[src/rtl/regfile_dump_ctrl_if.sv]
// Byte stream port of the register-file dump controller: data/valid/last from the
// controller, ready from the sink.
interface regfile_dump_ctrl_if #(
  parameter int unsigned DATA_W = 8
) ();

  logic [DATA_W-1:0] dump_data;
  logic              dump_valid;
  logic              dump_ready;
  logic              dump_last;

  modport master (
    output dump_data,
    output dump_valid,
    output dump_last,
    input  dump_ready
  );

  modport slave (
    input  dump_data,
    input  dump_valid,
    input  dump_last,
    output dump_ready
  );

endinterface

[src/rtl/regfile_dump_ctrl.sv]
// Walks the register file read port from address 0 to NUM_REGS-1 and streams one byte per
// register. Define REGFILE_DUMP_CHECKSUM_EN to append an XOR checksum byte to every dump.
module regfile_dump_ctrl #(
  parameter int unsigned NUM_REGS = 8,
  parameter int unsigned ADDR_W   = 3,
  parameter int unsigned DATA_W   = 8
) (
  input  logic                     clk,
  input  logic                     reset,
  input  logic                     start,
  output logic [ADDR_W-1:0]        read_addr_out,
  input  logic [DATA_W-1:0]        reg_data_in,
  regfile_dump_ctrl_if.master      dump,
  output logic                     busy,
  output logic                     done
);

  localparam logic [ADDR_W-1:0] LastAddr = ADDR_W'(NUM_REGS - 1);

`ifdef REGFILE_DUMP_CHECKSUM_EN
  typedef enum logic [2:0] {
    StIdle,
    StFetch,
    StSend,
    StDone,
    StCsum
  } state_e;
`else
  typedef enum logic [2:0] {
    StIdle,
    StFetch,
    StSend,
    StDone
  } state_e;
`endif

  state_e              state_q, state_d;
  logic [ADDR_W-1:0]   addr_q, addr_d;
  logic [DATA_W-1:0]   data_q, data_d;
  logic                valid_q, valid_d;
  logic                last_q, last_d;
`ifdef REGFILE_DUMP_CHECKSUM_EN
  logic [DATA_W-1:0]   csum_q, csum_d;
`endif

  always_comb begin
    state_d = state_q;
    addr_d  = addr_q;
    data_d  = data_q;
    valid_d = valid_q;
    last_d  = last_q;
`ifdef REGFILE_DUMP_CHECKSUM_EN
    csum_d  = csum_q;
`endif
    unique case (state_q)
      StIdle: begin
        if (start) begin
          state_d = StFetch;
          addr_d  = '0;
`ifdef REGFILE_DUMP_CHECKSUM_EN
          csum_d  = '0;
`endif
        end
      end
      StFetch: begin
        // Only capture point: later register writes cannot disturb the byte in flight.
        data_d  = reg_data_in;
        valid_d = 1'b1;
`ifdef REGFILE_DUMP_CHECKSUM_EN
        last_d  = 1'b0;
`else
        last_d  = (addr_q == LastAddr);
`endif
        state_d = StSend;
      end
      StSend: begin
        if (valid_q && dump.dump_ready) begin
`ifdef REGFILE_DUMP_CHECKSUM_EN
          csum_d = csum_q ^ data_q;
`endif
          if (addr_q != LastAddr) begin
            addr_d  = addr_q + ADDR_W'(1);
            valid_d = 1'b0;
            last_d  = 1'b0;
            state_d = StFetch;
          end else begin
`ifdef REGFILE_DUMP_CHECKSUM_EN
            // Checksum byte follows immediately; valid stays high.
            data_d  = csum_q ^ data_q;
            last_d  = 1'b1;
            state_d = StCsum;
`else
            valid_d = 1'b0;
            last_d  = 1'b0;
            state_d = StDone;
`endif
          end
        end
      end
`ifdef REGFILE_DUMP_CHECKSUM_EN
      StCsum: begin
        if (valid_q && dump.dump_ready) begin
          valid_d = 1'b0;
          last_d  = 1'b0;
          state_d = StDone;
        end
      end
`endif
      StDone: begin
        state_d = StIdle;
      end
      default: begin
        state_d = StIdle;
      end
    endcase
  end

  always_ff @(posedge clk) begin
    if (reset) begin
      state_q <= StIdle;
      addr_q  <= '0;
      data_q  <= '0;
      valid_q <= 1'b0;
      last_q  <= 1'b0;
`ifdef REGFILE_DUMP_CHECKSUM_EN
      csum_q  <= '0;
`endif
    end else begin
      state_q <= state_d;
      addr_q  <= addr_d;
      data_q  <= data_d;
      valid_q <= valid_d;
      last_q  <= last_d;
`ifdef REGFILE_DUMP_CHECKSUM_EN
      csum_q  <= csum_d;
`endif
    end
  end

  assign read_addr_out   = addr_q;
  assign dump.dump_data  = data_q;
  assign dump.dump_valid = valid_q;
  assign dump.dump_last  = last_q;

`ifdef REGFILE_DUMP_CHECKSUM_EN
  assign busy = (state_q == StFetch) || (state_q == StSend) || (state_q == StCsum);
`else
  assign busy = (state_q == StFetch) || (state_q == StSend);
`endif
  assign done = (state_q == StDone);

endmodule

[src/flat_wrapper.sv]
// flat-port wrapper written by rule: the top's interface ports become plain ports
module regfile_dump_ctrl_flat 
#(
  parameter int unsigned NUM_REGS = 8,
  parameter int unsigned ADDR_W   = 3,
  parameter int unsigned DATA_W   = 8
)
  (clk, reset, start, read_addr_out, reg_data_in, busy, done, dump_dump_data, dump_dump_valid, dump_dump_last, dump_dump_ready);
  regfile_dump_ctrl_if #(.DATA_W(DATA_W)) dump_i ();
  input  logic clk;
  input  logic reset;
  input  logic start;
  output logic [ADDR_W-1:0] read_addr_out;
  input  logic [DATA_W-1:0] reg_data_in;
  output logic busy;
  output logic done;
  output wire logic [$bits(dump_i.dump_data)-1:0] dump_dump_data;
  output wire logic [$bits(dump_i.dump_valid)-1:0] dump_dump_valid;
  output wire logic [$bits(dump_i.dump_last)-1:0] dump_dump_last;
  input wire logic [$bits(dump_i.dump_ready)-1:0] dump_dump_ready;
  assign dump_dump_data = dump_i.dump_data;
  assign dump_dump_valid = dump_i.dump_valid;
  assign dump_dump_last = dump_i.dump_last;
  assign dump_i.dump_ready = dump_dump_ready;
  regfile_dump_ctrl #(.NUM_REGS(NUM_REGS), .ADDR_W(ADDR_W), .DATA_W(DATA_W)) u_core (.clk(clk), .reset(reset), .start(start), .read_addr_out(read_addr_out), .reg_data_in(reg_data_in), .dump(dump_i), .busy(busy), .done(done));
endmodule
[config.mk]
export PLATFORM = asap7
export DESIGN_NAME = regfile_dump_ctrl_flat
export DESIGN_NICKNAME = d
export VERILOG_FILES = /design/src/rtl/regfile_dump_ctrl_if.sv /design/src/rtl/regfile_dump_ctrl.sv /design/src/flat_wrapper.sv
export SDC_FILE = /design/constraint.sdc
export NUM_CORES = 1
export LEC_CHECK = 0
export BUFFER_PORTS_ARGS = -buffer_cell BUFx2_ASAP7_75t_R
export CAP_MARGIN = 40
export CORE_MARGIN = 1
export CORE_UTILIZATION = 45
export CORNER = TC
export DETAILED_ROUTE_END_ITERATION = 12
export MAX_ROUTING_LAYER = M5
export PLACE_DENSITY_LB_ADDON = 0.3
export REMOVE_ABC_BUFFERS = 1
export SYNTH_ARGS = -nofsm -noshare
export SYNTH_HDL_FRONTEND = slang
export SYNTH_SLANG_ARGS = --single-unit
[constraint.sdc]
# times in ps, capacitances in fF
create_clock -name clk -period 200 [get_ports clk]
set_input_delay 0 -clock clk [delete_from_list [all_inputs] [get_ports clk]]
set_output_delay 0 -clock clk [all_outputs]
set_load 5 [all_outputs]
* After elaboration in Yosys (flattened, before gate mapping)
Index checks and enable logic that the tools add are counted.
Widths: inputs -> output; s select.
** Storage, ports and cells
- Input bits :: 12
- Bits in registers :: 16
** Operators by class
- Equality and inequality tests :: 8
- $add $sub $neg :: 1
- Reductions and logical operators :: 8
- Mux-type cells :: 11
** Operator list (number)
- $mux 3 :: 5
- $pmux 3 s3 :: 1
- $eq 3x2->1 const B :: 2
- $pmux 3 s2 :: 1
- $ne 2x1->1 const B :: 2
- $pmux 1 s2 :: 2
- $reduce_and 2->1 :: 2
- $reduce_and 4->1 :: 1
- $reduce_bool 2->1 :: 2
- $add 3x1->3 const B :: 1
- $eq 3x1->1 const B :: 1
- $eq 3x3->1 const B :: 1
- $logic_not 3->1 :: 1
- $ne 3x3->1 const B :: 1
- $mux 2 :: 1
- $ne 2x2->1 const B :: 1
- $logic_and 1x1->1 :: 1
- $logic_or 1x1->1 :: 1
- $mux 1 :: 1

* Logic depth before layout (Yosys ltp)
Gate-level depths: netlist of run 1.
- Depth in word-level cells :: 4
- Depth in mapped cells :: 5
- Depth with buffers taken out :: 4

* Worst setup path before layout of run 1
Ideal clock, no wire load.
- Path kind :: register to register
- From :: reg u_core.valid_q, in the netlist u_core.dump.dump_valid
- To :: reg u_core.state_q[0]
- Required time :: 182.1 ps
- Stages on the path, launching flop included :: 5
- Data arrival time :: 176.0 ps
- Path buffers :: 0
- Slack :: 6.1 ps
- Period minus slack after synthesis :: 193.9 ps
- Path through :: DFFHQNx1 INVx2 AND4x2 OR2x2 AND2x2
** On the way
- Longest elaborated chain between the ends :: 3
** Ends and longest elaborated chain
- from (decl) :: RTL line regfile_dump_ctrl.sv:40 : logic valid_q, valid_d;
- from (signal assigned) :: RTL line regfile_dump_ctrl.sv:132 : valid_q <= valid_d;
- $logic_and 1x1->1 :: RTL line regfile_dump_ctrl.sv:77 : if (valid_q && dump.dump_ready) begin
- $ne 2x1->1 (no line)
- $reduce_and 2->1 (no line)
- to (signal assigned) :: RTL line regfile_dump_ctrl.sv:120 : state_q <= StIdle;
- to (signal assigned) :: RTL line regfile_dump_ctrl.sv:129 : state_q <= state_d;
- to (decl) :: RTL line regfile_dump_ctrl.sv:37 : state_e state_q, state_d;
Every way passes these cells.
A chain may end at the register's enable or synchronous reset.

* Worst setup path in the final report of run 1
- From :: reg u_core.state_q[1]
- To :: reg u_core.state_q[0]
** On the way
- Longest elaborated chain between the ends :: 3
- Elaborated cells between the ends (all ways) :: 7
** Ends and longest elaborated chain
- $eq 3x2->1 or $logic_not 3->1 (tied branches) :: RTL line regfile_dump_ctrl.sv:55 : unique case (state_q)
- $ne 2x1->1 (no line) or $ne 2x2->1 (tied branches)
- $reduce_and 2->1 (no line)
Several ways; a longest one is shown, not always the timed one.

==> run summary, run 1 <==
Post-synthesis register bit count: 15
YS warnings: 1
Post-layout min period: 195 ps
WL final: 194 um
P per Cell Area: 14200 nW/um^2
Initial Util: 47.1%
Vias per cell: 5.60
Clock slew at reported path FFs: 26 ps
Crit-path slowest cell: DFFHQNx1
Routability cong.: 0.583
M3 wire length: 89 um
DRT M2 WL: 73 um
Peak supply drop: 0.00428 V
R2R setup slack: 5 ps
CTS Root Cell: BUFx2
Max Clock Skew: 2.77 ps
WL M4: 21 um
Antenna-violating nets left: 0
Clock H-tree levels: 1
HP Class: in2reg
CP endpoint: u_core.state_q[0]
Nature of the critical path startpoint: flip-flop
CTS max path bufs: 2
Crit-path max cell delay: 57 ps
Run status: complete, no violations
Worst slew margin: 84.7%
CTS tree: done
CP Class: reg2reg
GRT overflow: 0
CP Max Fanout: 10
Hold Path Stages: 4
CTS buffer count: 3
Die footprint: 45.2 sq um
Via count: 834
Core box area: 21.3 sq um
FF-to-FF path depth: 5
Number of I/O pins: 27
Synth unique cells: 22
Static leakage: 12.7 nW
Main synth FF type: DFFHQNx1
Drt first pass iters: 2
Post-Syn Instances: 79
Critical Path AT: 226 ps
Clock sink count: 15
Hold Slack: 1.13 ps
Top post-synthesis cells by area: DFFHQNx1 (44%), OA211x2 (9.3%), OR3x1 (8.7%)
Vias in the first global route: 778
Synth cell count leaders: DFFHQNx1 (15), INVx1 (14), OR3x1 (10)
DP Wirelength: 153 um
Dominant cell by count in the synthesized netlist: DFFHQNx1
Max Clk Rate: 5.13 GHz
Standard-cell rows: 17
Worst skew pair latency: 42 ps
Dominant cell type by area after synthesis: DFFHQNx1
Worst Setup End Kind: flip-flop
Share of cells above drive strength 1: 51.3%
Largest net degree at the start of global routing: 11
Residual DRC: 0
# setup viols final: 0
Syn-to-layout area delta: 37.5%
Mapped cell area: 10.0 sq um
Final Hold Vio Count: 0
Finished Core Util: 64.7%
Sequential element share of the synthesized area: 43.6%
Final #Nets: 128
Number of port buffers: 26
Ant. Diodes: 0
Synthesized area per cell: 0.127 sq um
Max-slew violations: 0
Async SR Flop Fraction: 0%
First-pass GRT wire length: 318 um
Max cap viols: 0
Yosys top cell area share: 43.6%
Post-DP Area: 13.0 sq um
Hold Path Origin: dump_dump_ready
Wire per inst: 1.30 um
Die span in x: 6.72 um
Post-route cell area: 13.8 sq um
Reg-to-reg endpoint: u_core.state_q[0]
Slew @ Worst Pin: 49.1 ps
Crit path cell chain: BUFx6f, INVx8, AND4x2, OR2x2, AND2x2
Critical path required time: 231 ps
Die Ht: 6.72 um
Drt first-iter violations: 16
Setup TNS: 0 ps
FF-to-FF Start: u_core.state_q[1]
GRT Util Overall: 7.51%
Crit. Startpoint: u_core.state_q[1]
Final period util: 97.4%
## cell families (layout without fill, tap and decap cells)
| family | after synthesis | count (layout) | synth area share [%] |
|---|---|---|---|
| AND/OR/NAND/NOR | 26 | 26 | 23.4 |
| flip-flops | 15 | 15 | 43.6 |
| AO/OA/AOI/OAI | 18 | 18 | 21.4 |
| buffers and inverters | 20 | 56 | 11.6 |
## registers in the layout, summed over array words and instances (netlist names)
| register | cells |
|---|---|
| u_core.dump.dump_last | 1 |
| u_core.dump.dump_data | 8 |
| u_core.dump.dump_valid | 1 |
| u_core.state_q | 2 |
| u_core.read_addr_out | 3 |
## power breakdown
part / switching [mW] / internal, mW
logic: 0.0279 / 0.0222
clock network: 0.0269 / 0.0204
registers: 0.00206 / 0.0959
## placed cells by master (no fill, tap or decap), drive strengths merged
cell type | netlist | final
OR2 | 1 | 1
OA211 | 8 | 8
AO21 | 2 | 2
INV | 17 | 17
AND4 | 1 | 1
DFFHQN | 15 | 15
AOI221 | 1 | 1
AOI211 | 1 | 1
OR3 | 10 | 10
OAI21 | 1 | 1
NOR2 | 5 | 5
AND3 | 1 | 1
OR5 | 1 | 1
AND2 | 3 | 3
BUF | 3 | 39
OR4 | 1 | 1
NAND2 | 3 | 3
AOI21 | 2 | 2
OA21 | 3 | 3
## worst min path at each step
| stage | slack, ps | endpoint |
|---|---|---|
| after floorplan | -5 | u_core.dump.dump_last |
| after global placement | 27 | u_core.dump.dump_last |
| after detailed placement | 27 | u_core.dump.dump_last |
| after CTS | 1 | u_core.read_addr_out[0] |
| after global routing | 2 | u_core.read_addr_out[0] |
| final | 1 | u_core.read_addr_out[0] |
## stage by stage
stage	setup slack [ps]	instances	power, mW
after global routing	-1.52	149	0.201
after floorplan	-7.42	76	0.133
after global placement	10.0	140	0.148
final	5.23	149	0.195
after detailed placement	5.89	140	0.149
after CTS	1.37	148	0.195
## critical path: cells and delay by family (launching register included)
family,cells,cell delay [ps]
and+or+nand+nor,3,88
DFF,1,57
buffers and inverters,2,38
## repair_timing
item                       CTS  global route
setup endpoints to repair    1             1
pin swaps                    0             1
setup buffers                2             1
hold endpoints to repair     6             0
resized for setup            0             1
hold buffers                 2             0
## area by class of cell
| type | count | area [sq um] |
|---|---|---|
| clock buffers | 4 | 0.292 |
| fillers | 136 | 7.52 |
| inverters | 17 | 0.875 |
| multi-input cells | 44 | 4.55 |
| flip-flops and latches | 15 | 4.37 |
| well taps | 34 | 0.991 |
| repair buffers | 35 | 2.71 |
## per-layer routing
layer | vias to the layer above | part of all wire [%] | track usage [%]
M2 | 426 | 38 | 11.4
M3 | 56 | 46 | 11.1
M4 | 17 | 11 | 2.92
M6 | 0 | 0 | -
M1 | 335 | - | -
M5 | 0 | 4.6 | 2.79
M7 | - | 0 | -
No activity file was read; power rests on OpenSTA's default activity.
==> run 2: changes to the inputs <==
--- a/config.mk
+++ b/config.mk
@@ -11,6 +11,7 @@
 export CORE_UTILIZATION = 45
 export CORNER = TC
 export DETAILED_ROUTE_END_ITERATION = 12
+export HOLD_SLACK_MARGIN = 6.0
 export MAX_ROUTING_LAYER = M5
 export PLACE_DENSITY_LB_ADDON = 0.3
 export REMOVE_ABC_BUFFERS = 1
==> run 2 against run 1 <==
  * Non-clock buffer count is 4 higher
  * Design area up 2.1%
  * Combinational power is 3% higher
  * Die area is the same
==> run summary, run 2 (same netlist as run 1, synthesis figures left out) <==
Run status: complete, no violations
Reg-to-reg endpoint: u_core.state_q[0]
Die footprint: 45.2 sq um (unchanged)
Crit-path slowest cell: DFFHQNx1
CTS buffer count: 3 (unchanged)
P per Cell Area: 14000 nW/um^2 (-1.3%)
Wire per inst: 1.29 um (-1.1%)
Peak supply drop: 0.00429 V (+0.32%)
Worst slew margin: 85.3% (+0.66 points)
Nature of the critical path startpoint: flip-flop
Crit path cell chain: BUFx6f, INVx8, AND4x2, OR2x2, AND2x2
Worst skew pair latency: 42 ps (about the same)
Crit. Startpoint: u_core.state_q[1]
Die Ht: 6.72 um (unchanged)
CTS tree: done
Max cap viols: 0 (unchanged)
Hold Path Stages: 3 (-1)
FF-to-FF Start: u_core.state_q[1]
DP Wirelength: 153 um (unchanged)
Core box area: 21.3 sq um (unchanged)
Worst Setup End Kind: flip-flop
Number of I/O pins: 27 (unchanged)
Finished Core Util: 66.1% (+1.4 points)
Antenna-violating nets left: 0 (unchanged)
Share of cells above drive strength 1: 52.9% (+1.6 points)
Clock H-tree levels: 1 (unchanged)
Routability cong.: 0.583 (unchanged)
Most common cell after layout, fill and taps aside: BUFx2
Buf/Inv on CP: 2 (unchanged)
Ant. Diodes: 0 (unchanged)
GRT Util Overall: 7.64% (+0.13 points)
Critical path required time: 231 ps (about the same)
Residual DRC: 0 (unchanged)
Hold Path Origin: reg_data_in[2]
Clock slew at reported path FFs: 26 ps (about the same)
Clock sink count: 15 (unchanged)
Final Hold Vio Count: 0 (unchanged)
Crit-path max cell delay: 57 ps (about the same)
Standard-cell rows: 17 (unchanged)
Post-layout min period: 195 ps (+0.420 ps)
WL final: 197 um (+1.5%)
HP Class: in2reg
Die span in x: 6.72 um (unchanged)
Number of port buffers: 26 (unchanged)
GRT overflow: 0 (unchanged)
Largest net degree at the start of global routing: 11 (unchanged)
Max Clk Rate: 5.12 GHz (-0.22%)
CP Class: reg2reg
Final #Nets: 132 (+3.1%)
Drt first pass iters: 2 (unchanged)
Static leakage: 13.0 nW (+2.1%)
Vias in the first global route: 789 (+1.4%)
# setup viols final: 0 (unchanged)
CTS max path bufs: 2 (unchanged)
First-pass GRT wire length: 322 um (+1.3%)
Max reg flops: 8 (unchanged)
Largest delay share family, worst path: simple AND/OR/NAND/NOR gates
CTS Root Cell: BUFx2
Critical Path AT: 226 ps (about the same)
Max Clock Skew: 2.69 ps (-0.0766 ps)
Vias per cell: 5.48 (-2.1%)
Via count: 838 (+0.48%)
Slew @ Worst Pin: 47.0 ps (-2.10 ps)
Final period util: 97.6% (+0.21 points)
CP Max Fanout: 10 (unchanged)
Initial Util: 47.1% (unchanged)
FF-to-FF path depth: 5 (unchanged)
Post-DP Area: 13.0 sq um (unchanged)
Hold Path End: u_core.dump.dump_data[2]
R2R setup slack: 5 ps (about the same)
Max-slew violations: 0 (unchanged)
Syn-to-layout area delta: 40.4%
Drt first-iter violations: 7 (-9)
Highest-count cells in the layout ignoring fill and taps: BUFx2 (36), DFFHQNx1 (15), INVx1 (14)
Post-route cell area: 14.1 sq um (+2.1%)
[run 2: changes by cell type in the layout (fill, tap and decap cells not counted), sizes merged]
cell  before  now
BUF       39   43
[run 2: area by class of cell]
type	count	area, sq um
tap	34	0.991
sequential	15	4.37
inverter	17	0.875
timing repair buffer	39	3.00
clock buffer	4	0.292
multi-input combinational	44	4.55
fill	132	7.23
[run 2: worst register-to-register path: cells and delay by family, from the launching register on]
kind,cells,stage delay (ps)
flops,1,57
simple gates,3,90
buf+inv,2,38
[run 2: report_power, final]
group | internal (mW) | switching, mW
logic | 0.0232 | 0.0282
registers | 0.0958 | 0.00206
clock network | 0.0204 | 0.0272
[run 2: per-stage QoR]
step | setup slack, ps | power, mW | TNS, ps | cells | hold slack (ps)
2_1_floorplan | -7.42 | 0.133 | -11.3 | 76 | -5.29
3_3_place_gp | 10.0 | 0.148 | 0 | 140 | 26.6
3_5_place_dp | 5.89 | 0.149 | 0 | 140 | 26.6
4_1_cts | 1.37 | 0.196 | 0 | 150 | 6.61
5_1_grt | -1.52 | 0.202 | -1.52 | 153 | 6.69
6_report | 4.81 | 0.197 | 0 | 153 | 6.78
[run 2: repair_timing]
action | CTS | global route
endpoints found under the setup margin | 1 | 1
endpoints found under the hold margin | 6 | 2
setup buffers | 2 | 1
hold buffers | 4 | 2
pin swaps | 0 | 1
resized for setup | 0 | 1
[run 2: routing by layer]
layer | GRT usage [%] | up-vias | part of all wire [%] | wire length, um
M1 | - | 343 | - | -
M5 | 2.79 | 0 | 5.6 | 11
M3 | 11.6 | 58 | 45 | 89
M6 | - | 0 | 0 | 0
M4 | 2.72 | 17 | 10 | 20
M2 | 11.6 | 420 | 39 | 77
M7 | - | - | 0 | 0
[run 2: how the worst max path moves through the flow]
stage	end	slack [ps]	cells after the start
2_1_floorplan	u_core.dump.dump_last	-7	4
3_3_place_gp	u_core.state_q[0]	10	5
3_5_place_dp	u_core.state_q[0]	6	5
4_1_cts	busy	1	5
5_1_grt	busy	-2	4
6_report	u_core.state_q[0]	5	5
==> run 3: changes to the inputs <==
==> constraint.sdc (replaced) <==
# times in ps, capacitances in fF
create_clock -name clk -period 200 [get_ports clk]
set_input_delay 10 -clock clk [delete_from_list [all_inputs] [get_ports clk]]
set_output_delay 10 -clock clk [all_outputs]
set_load 5 [all_outputs]
==> run 3 against run 2 <==
  * The run now ends with negative setup slack unresolved
  * Utilization increased by 0.68 points
  * Largest cell class unchanged
  * Wire length decreased by 1.5%
  * Critical path type is now reg2out
  * Die area is the same
  * Fmax down 3.1%
  * Critical endpoint is now busy
  * Highest routed layer unchanged
  * Combinational power increased by 3%
  * Design area increased by 1.0%
==> run summary, run 3 (same netlist as run 1, synthesis figures left out) <==
Max cap viols: 0 (unchanged)
Finished Layout Cells: 151 (-1.3%)
Initial Util: 47.1% (unchanged)
Crit-path slowest cell: DFFHQNx1
DP Wirelength: 148 um (-3.2%)
CTS max path bufs: 2 (unchanged)
FF-to-FF path depth: 5 (unchanged)
Finished Core Util: 66.8% (+0.68 points)
Clock H-tree levels: 1 (unchanged)
Antenna-violating nets left: 0 (unchanged)
Clock slew at reported path FFs: 26 ps (about the same)
Hold Path End: u_core.read_addr_out[0]
Crit-path max cell delay: 71 ps (+14 ps)
CTS tree: done
Worst slew margin: 84.7% (-0.67 points)
Critical Path AT: 191 ps (-35 ps)
Drt first-iter violations: 22 (+15)
Die footprint: 45.2 sq um (unchanged)
GRT Util Overall: 7.81% (+0.17 points)
Most common cell after layout, fill and taps aside: BUFx2
Largest net degree at the start of global routing: 11 (unchanged)
Setup WS pre-CTS: 7.56 ps (+1.67 ps)
Via count: 825 (-1.6%)
CTS Root Cell: BUFx2
CP Max Fanout: 4 (-6)
Worst Setup End Kind: output port
Reg-to-reg endpoint: u_core.state_q[0]
Max reg flops: 8 (unchanged)
Highest-count cells in the layout ignoring fill and taps: BUFx2 (31), DFFHQNx1 (15), INVx1 (13)
# setup viols final: 1 (+1)
RSZ-0062 raised after global routing: yes
Final Hold Vio Count: 0 (unchanged)
Peak supply drop: 0.00450 V (+4.8%)
Share of cells above drive strength 1: 53.8% (+0.90 points)
Hold Slack: 11.7 ps (+4.94 ps)
HP Class: in2reg
Failing checks: negative setup slack
First-pass GRT wire length: 330 um (+2.5%)
Nature of the critical path startpoint: flip-flop
Routability cong.: 0.579 (-0.81%)
Max Clock Skew: 2.70 ps (+0.0102 ps)
WL final: 194 um (-1.5%)
Hold Path Stages: 4 (+1)
CP Class: reg2out
Die span in x: 6.72 um (unchanged)
P per Cell Area: 13900 nW/um^2 (-0.25%)
Static leakage: 13.6 nW (+5.0%)
Post-DP Area: 13.0 sq um (unchanged)
Crit path cell chain: BUFx6f, NAND2x2, NAND2x1, BUFx3
Post-layout min period: 201 ps (+6.27 ps)
Final Power: 198 uW (+0.79%)
Die Ht: 6.72 um (unchanged)
Ant. Diodes: 0 (unchanged)
Post-route cell area: 14.2 sq um (+1.0%)
Standard-cell rows: 17 (unchanged)
Residual DRC: 0 (unchanged)
CTS buffer count: 3 (unchanged)
Setup TNS: -1.46 ps (-1.46 ps)
Final period util: 101% (+3.1 points)
Number of I/O pins: 27 (unchanged)
Syn-to-layout area delta: 41.9%
Core box area: 21.3 sq um (unchanged)
Vias in the first global route: 790 (+0.13%)
Number of port buffers: 26 (unchanged)
Hold Path Origin: dump_dump_ready
Vias per cell: 5.46 (-0.25%)
Final Worst Setup Slack: -1.46 ps (-6.27 ps)
Placed insts: 140 (unchanged)
Worst skew pair latency: 42 ps (about the same)
GRT overflow: 0 (unchanged)
Run status: finished with violations
Slew @ Worst Pin: 49.1 ps (+2.14 ps)
Max Clk Rate: 4.96 GHz (-3.1%)
FF-to-FF Start: u_core.state_q[1]
Drt first pass iters: 2 (unchanged)
Wire per inst: 1.28 um (-0.22%)
Max-slew violations: 0 (unchanged)
Critical path required time: 190 ps (-41 ps)
Clock sink count: 15 (unchanged)
Final #Nets: 130 (-1.5%)
R2R setup slack: 5 ps (about the same)
run 3: cell count changes in the layout (fill, tap and decap cells not counted):
cell / previous run / this run
BUFx2: 36 / 31
INVx1: 14 / 13
BUFx6f: 1 / 4
NOR2x2: 0 / 1
INVx2: 2 / 3
NOR2x1: 5 / 4
run 3: final cells by class:
cell class              count  area [sq um]
repair buffers             37          3.08
flip-flops and latches     15          4.37
fillers                   115          7.09
inverters                  17         0.889
multi-input cells          44          4.61
well taps                  34         0.991
clock buffers               4         0.292
run 3: metal layers:
metal	up-vias	wire, um	global-route usage (%)
M1	339	-	-
M2	417	75	11.9
M3	50	85	10.8
M4	19	20	3.01
M5	0	14	3.88
M6	0	0	-
M7	-	0	-
run 3: worst max-delay path: cells and delay by family (launching register included):
kind | cells | cell delay [ps]
buf+inv | 2 | 53
flops | 1 | 71
simple gates | 2 | 25
run 3: how the worst max path moves through the flow:
stage                                 end  slack, ps               from  cells past startpoint
detailed placement      u_core.state_q[0]          8  u_core.state_q[1]                      5
finish                               busy         -1  u_core.state_q[0]                      4
floorplan           u_core.dump.dump_last         -7  u_core.state_q[0]                      4
global route                         busy        -10  u_core.state_q[0]                      4
CTS                                  busy       -0.6  u_core.state_q[0]                      4
global placement        u_core.state_q[0]         10  u_core.state_q[1]                      5
run 3: what timing repair did:
item,in CTS,in global routing
hold buffers,3,0
pin swaps,1,2
resized for setup,8,0
setup buffers,3,1
hold endpoints to repair,5,0
endpoints found under the setup margin,1,2
run 3: power by group:
group / switching (mW) / total [mW] / internal [mW]
clock network: 0.0270 / 0.0474 / 0.0203
logic: 0.0286 / 0.0528 / 0.0242
registers: 0.00237 / 0.0982 / 0.0959
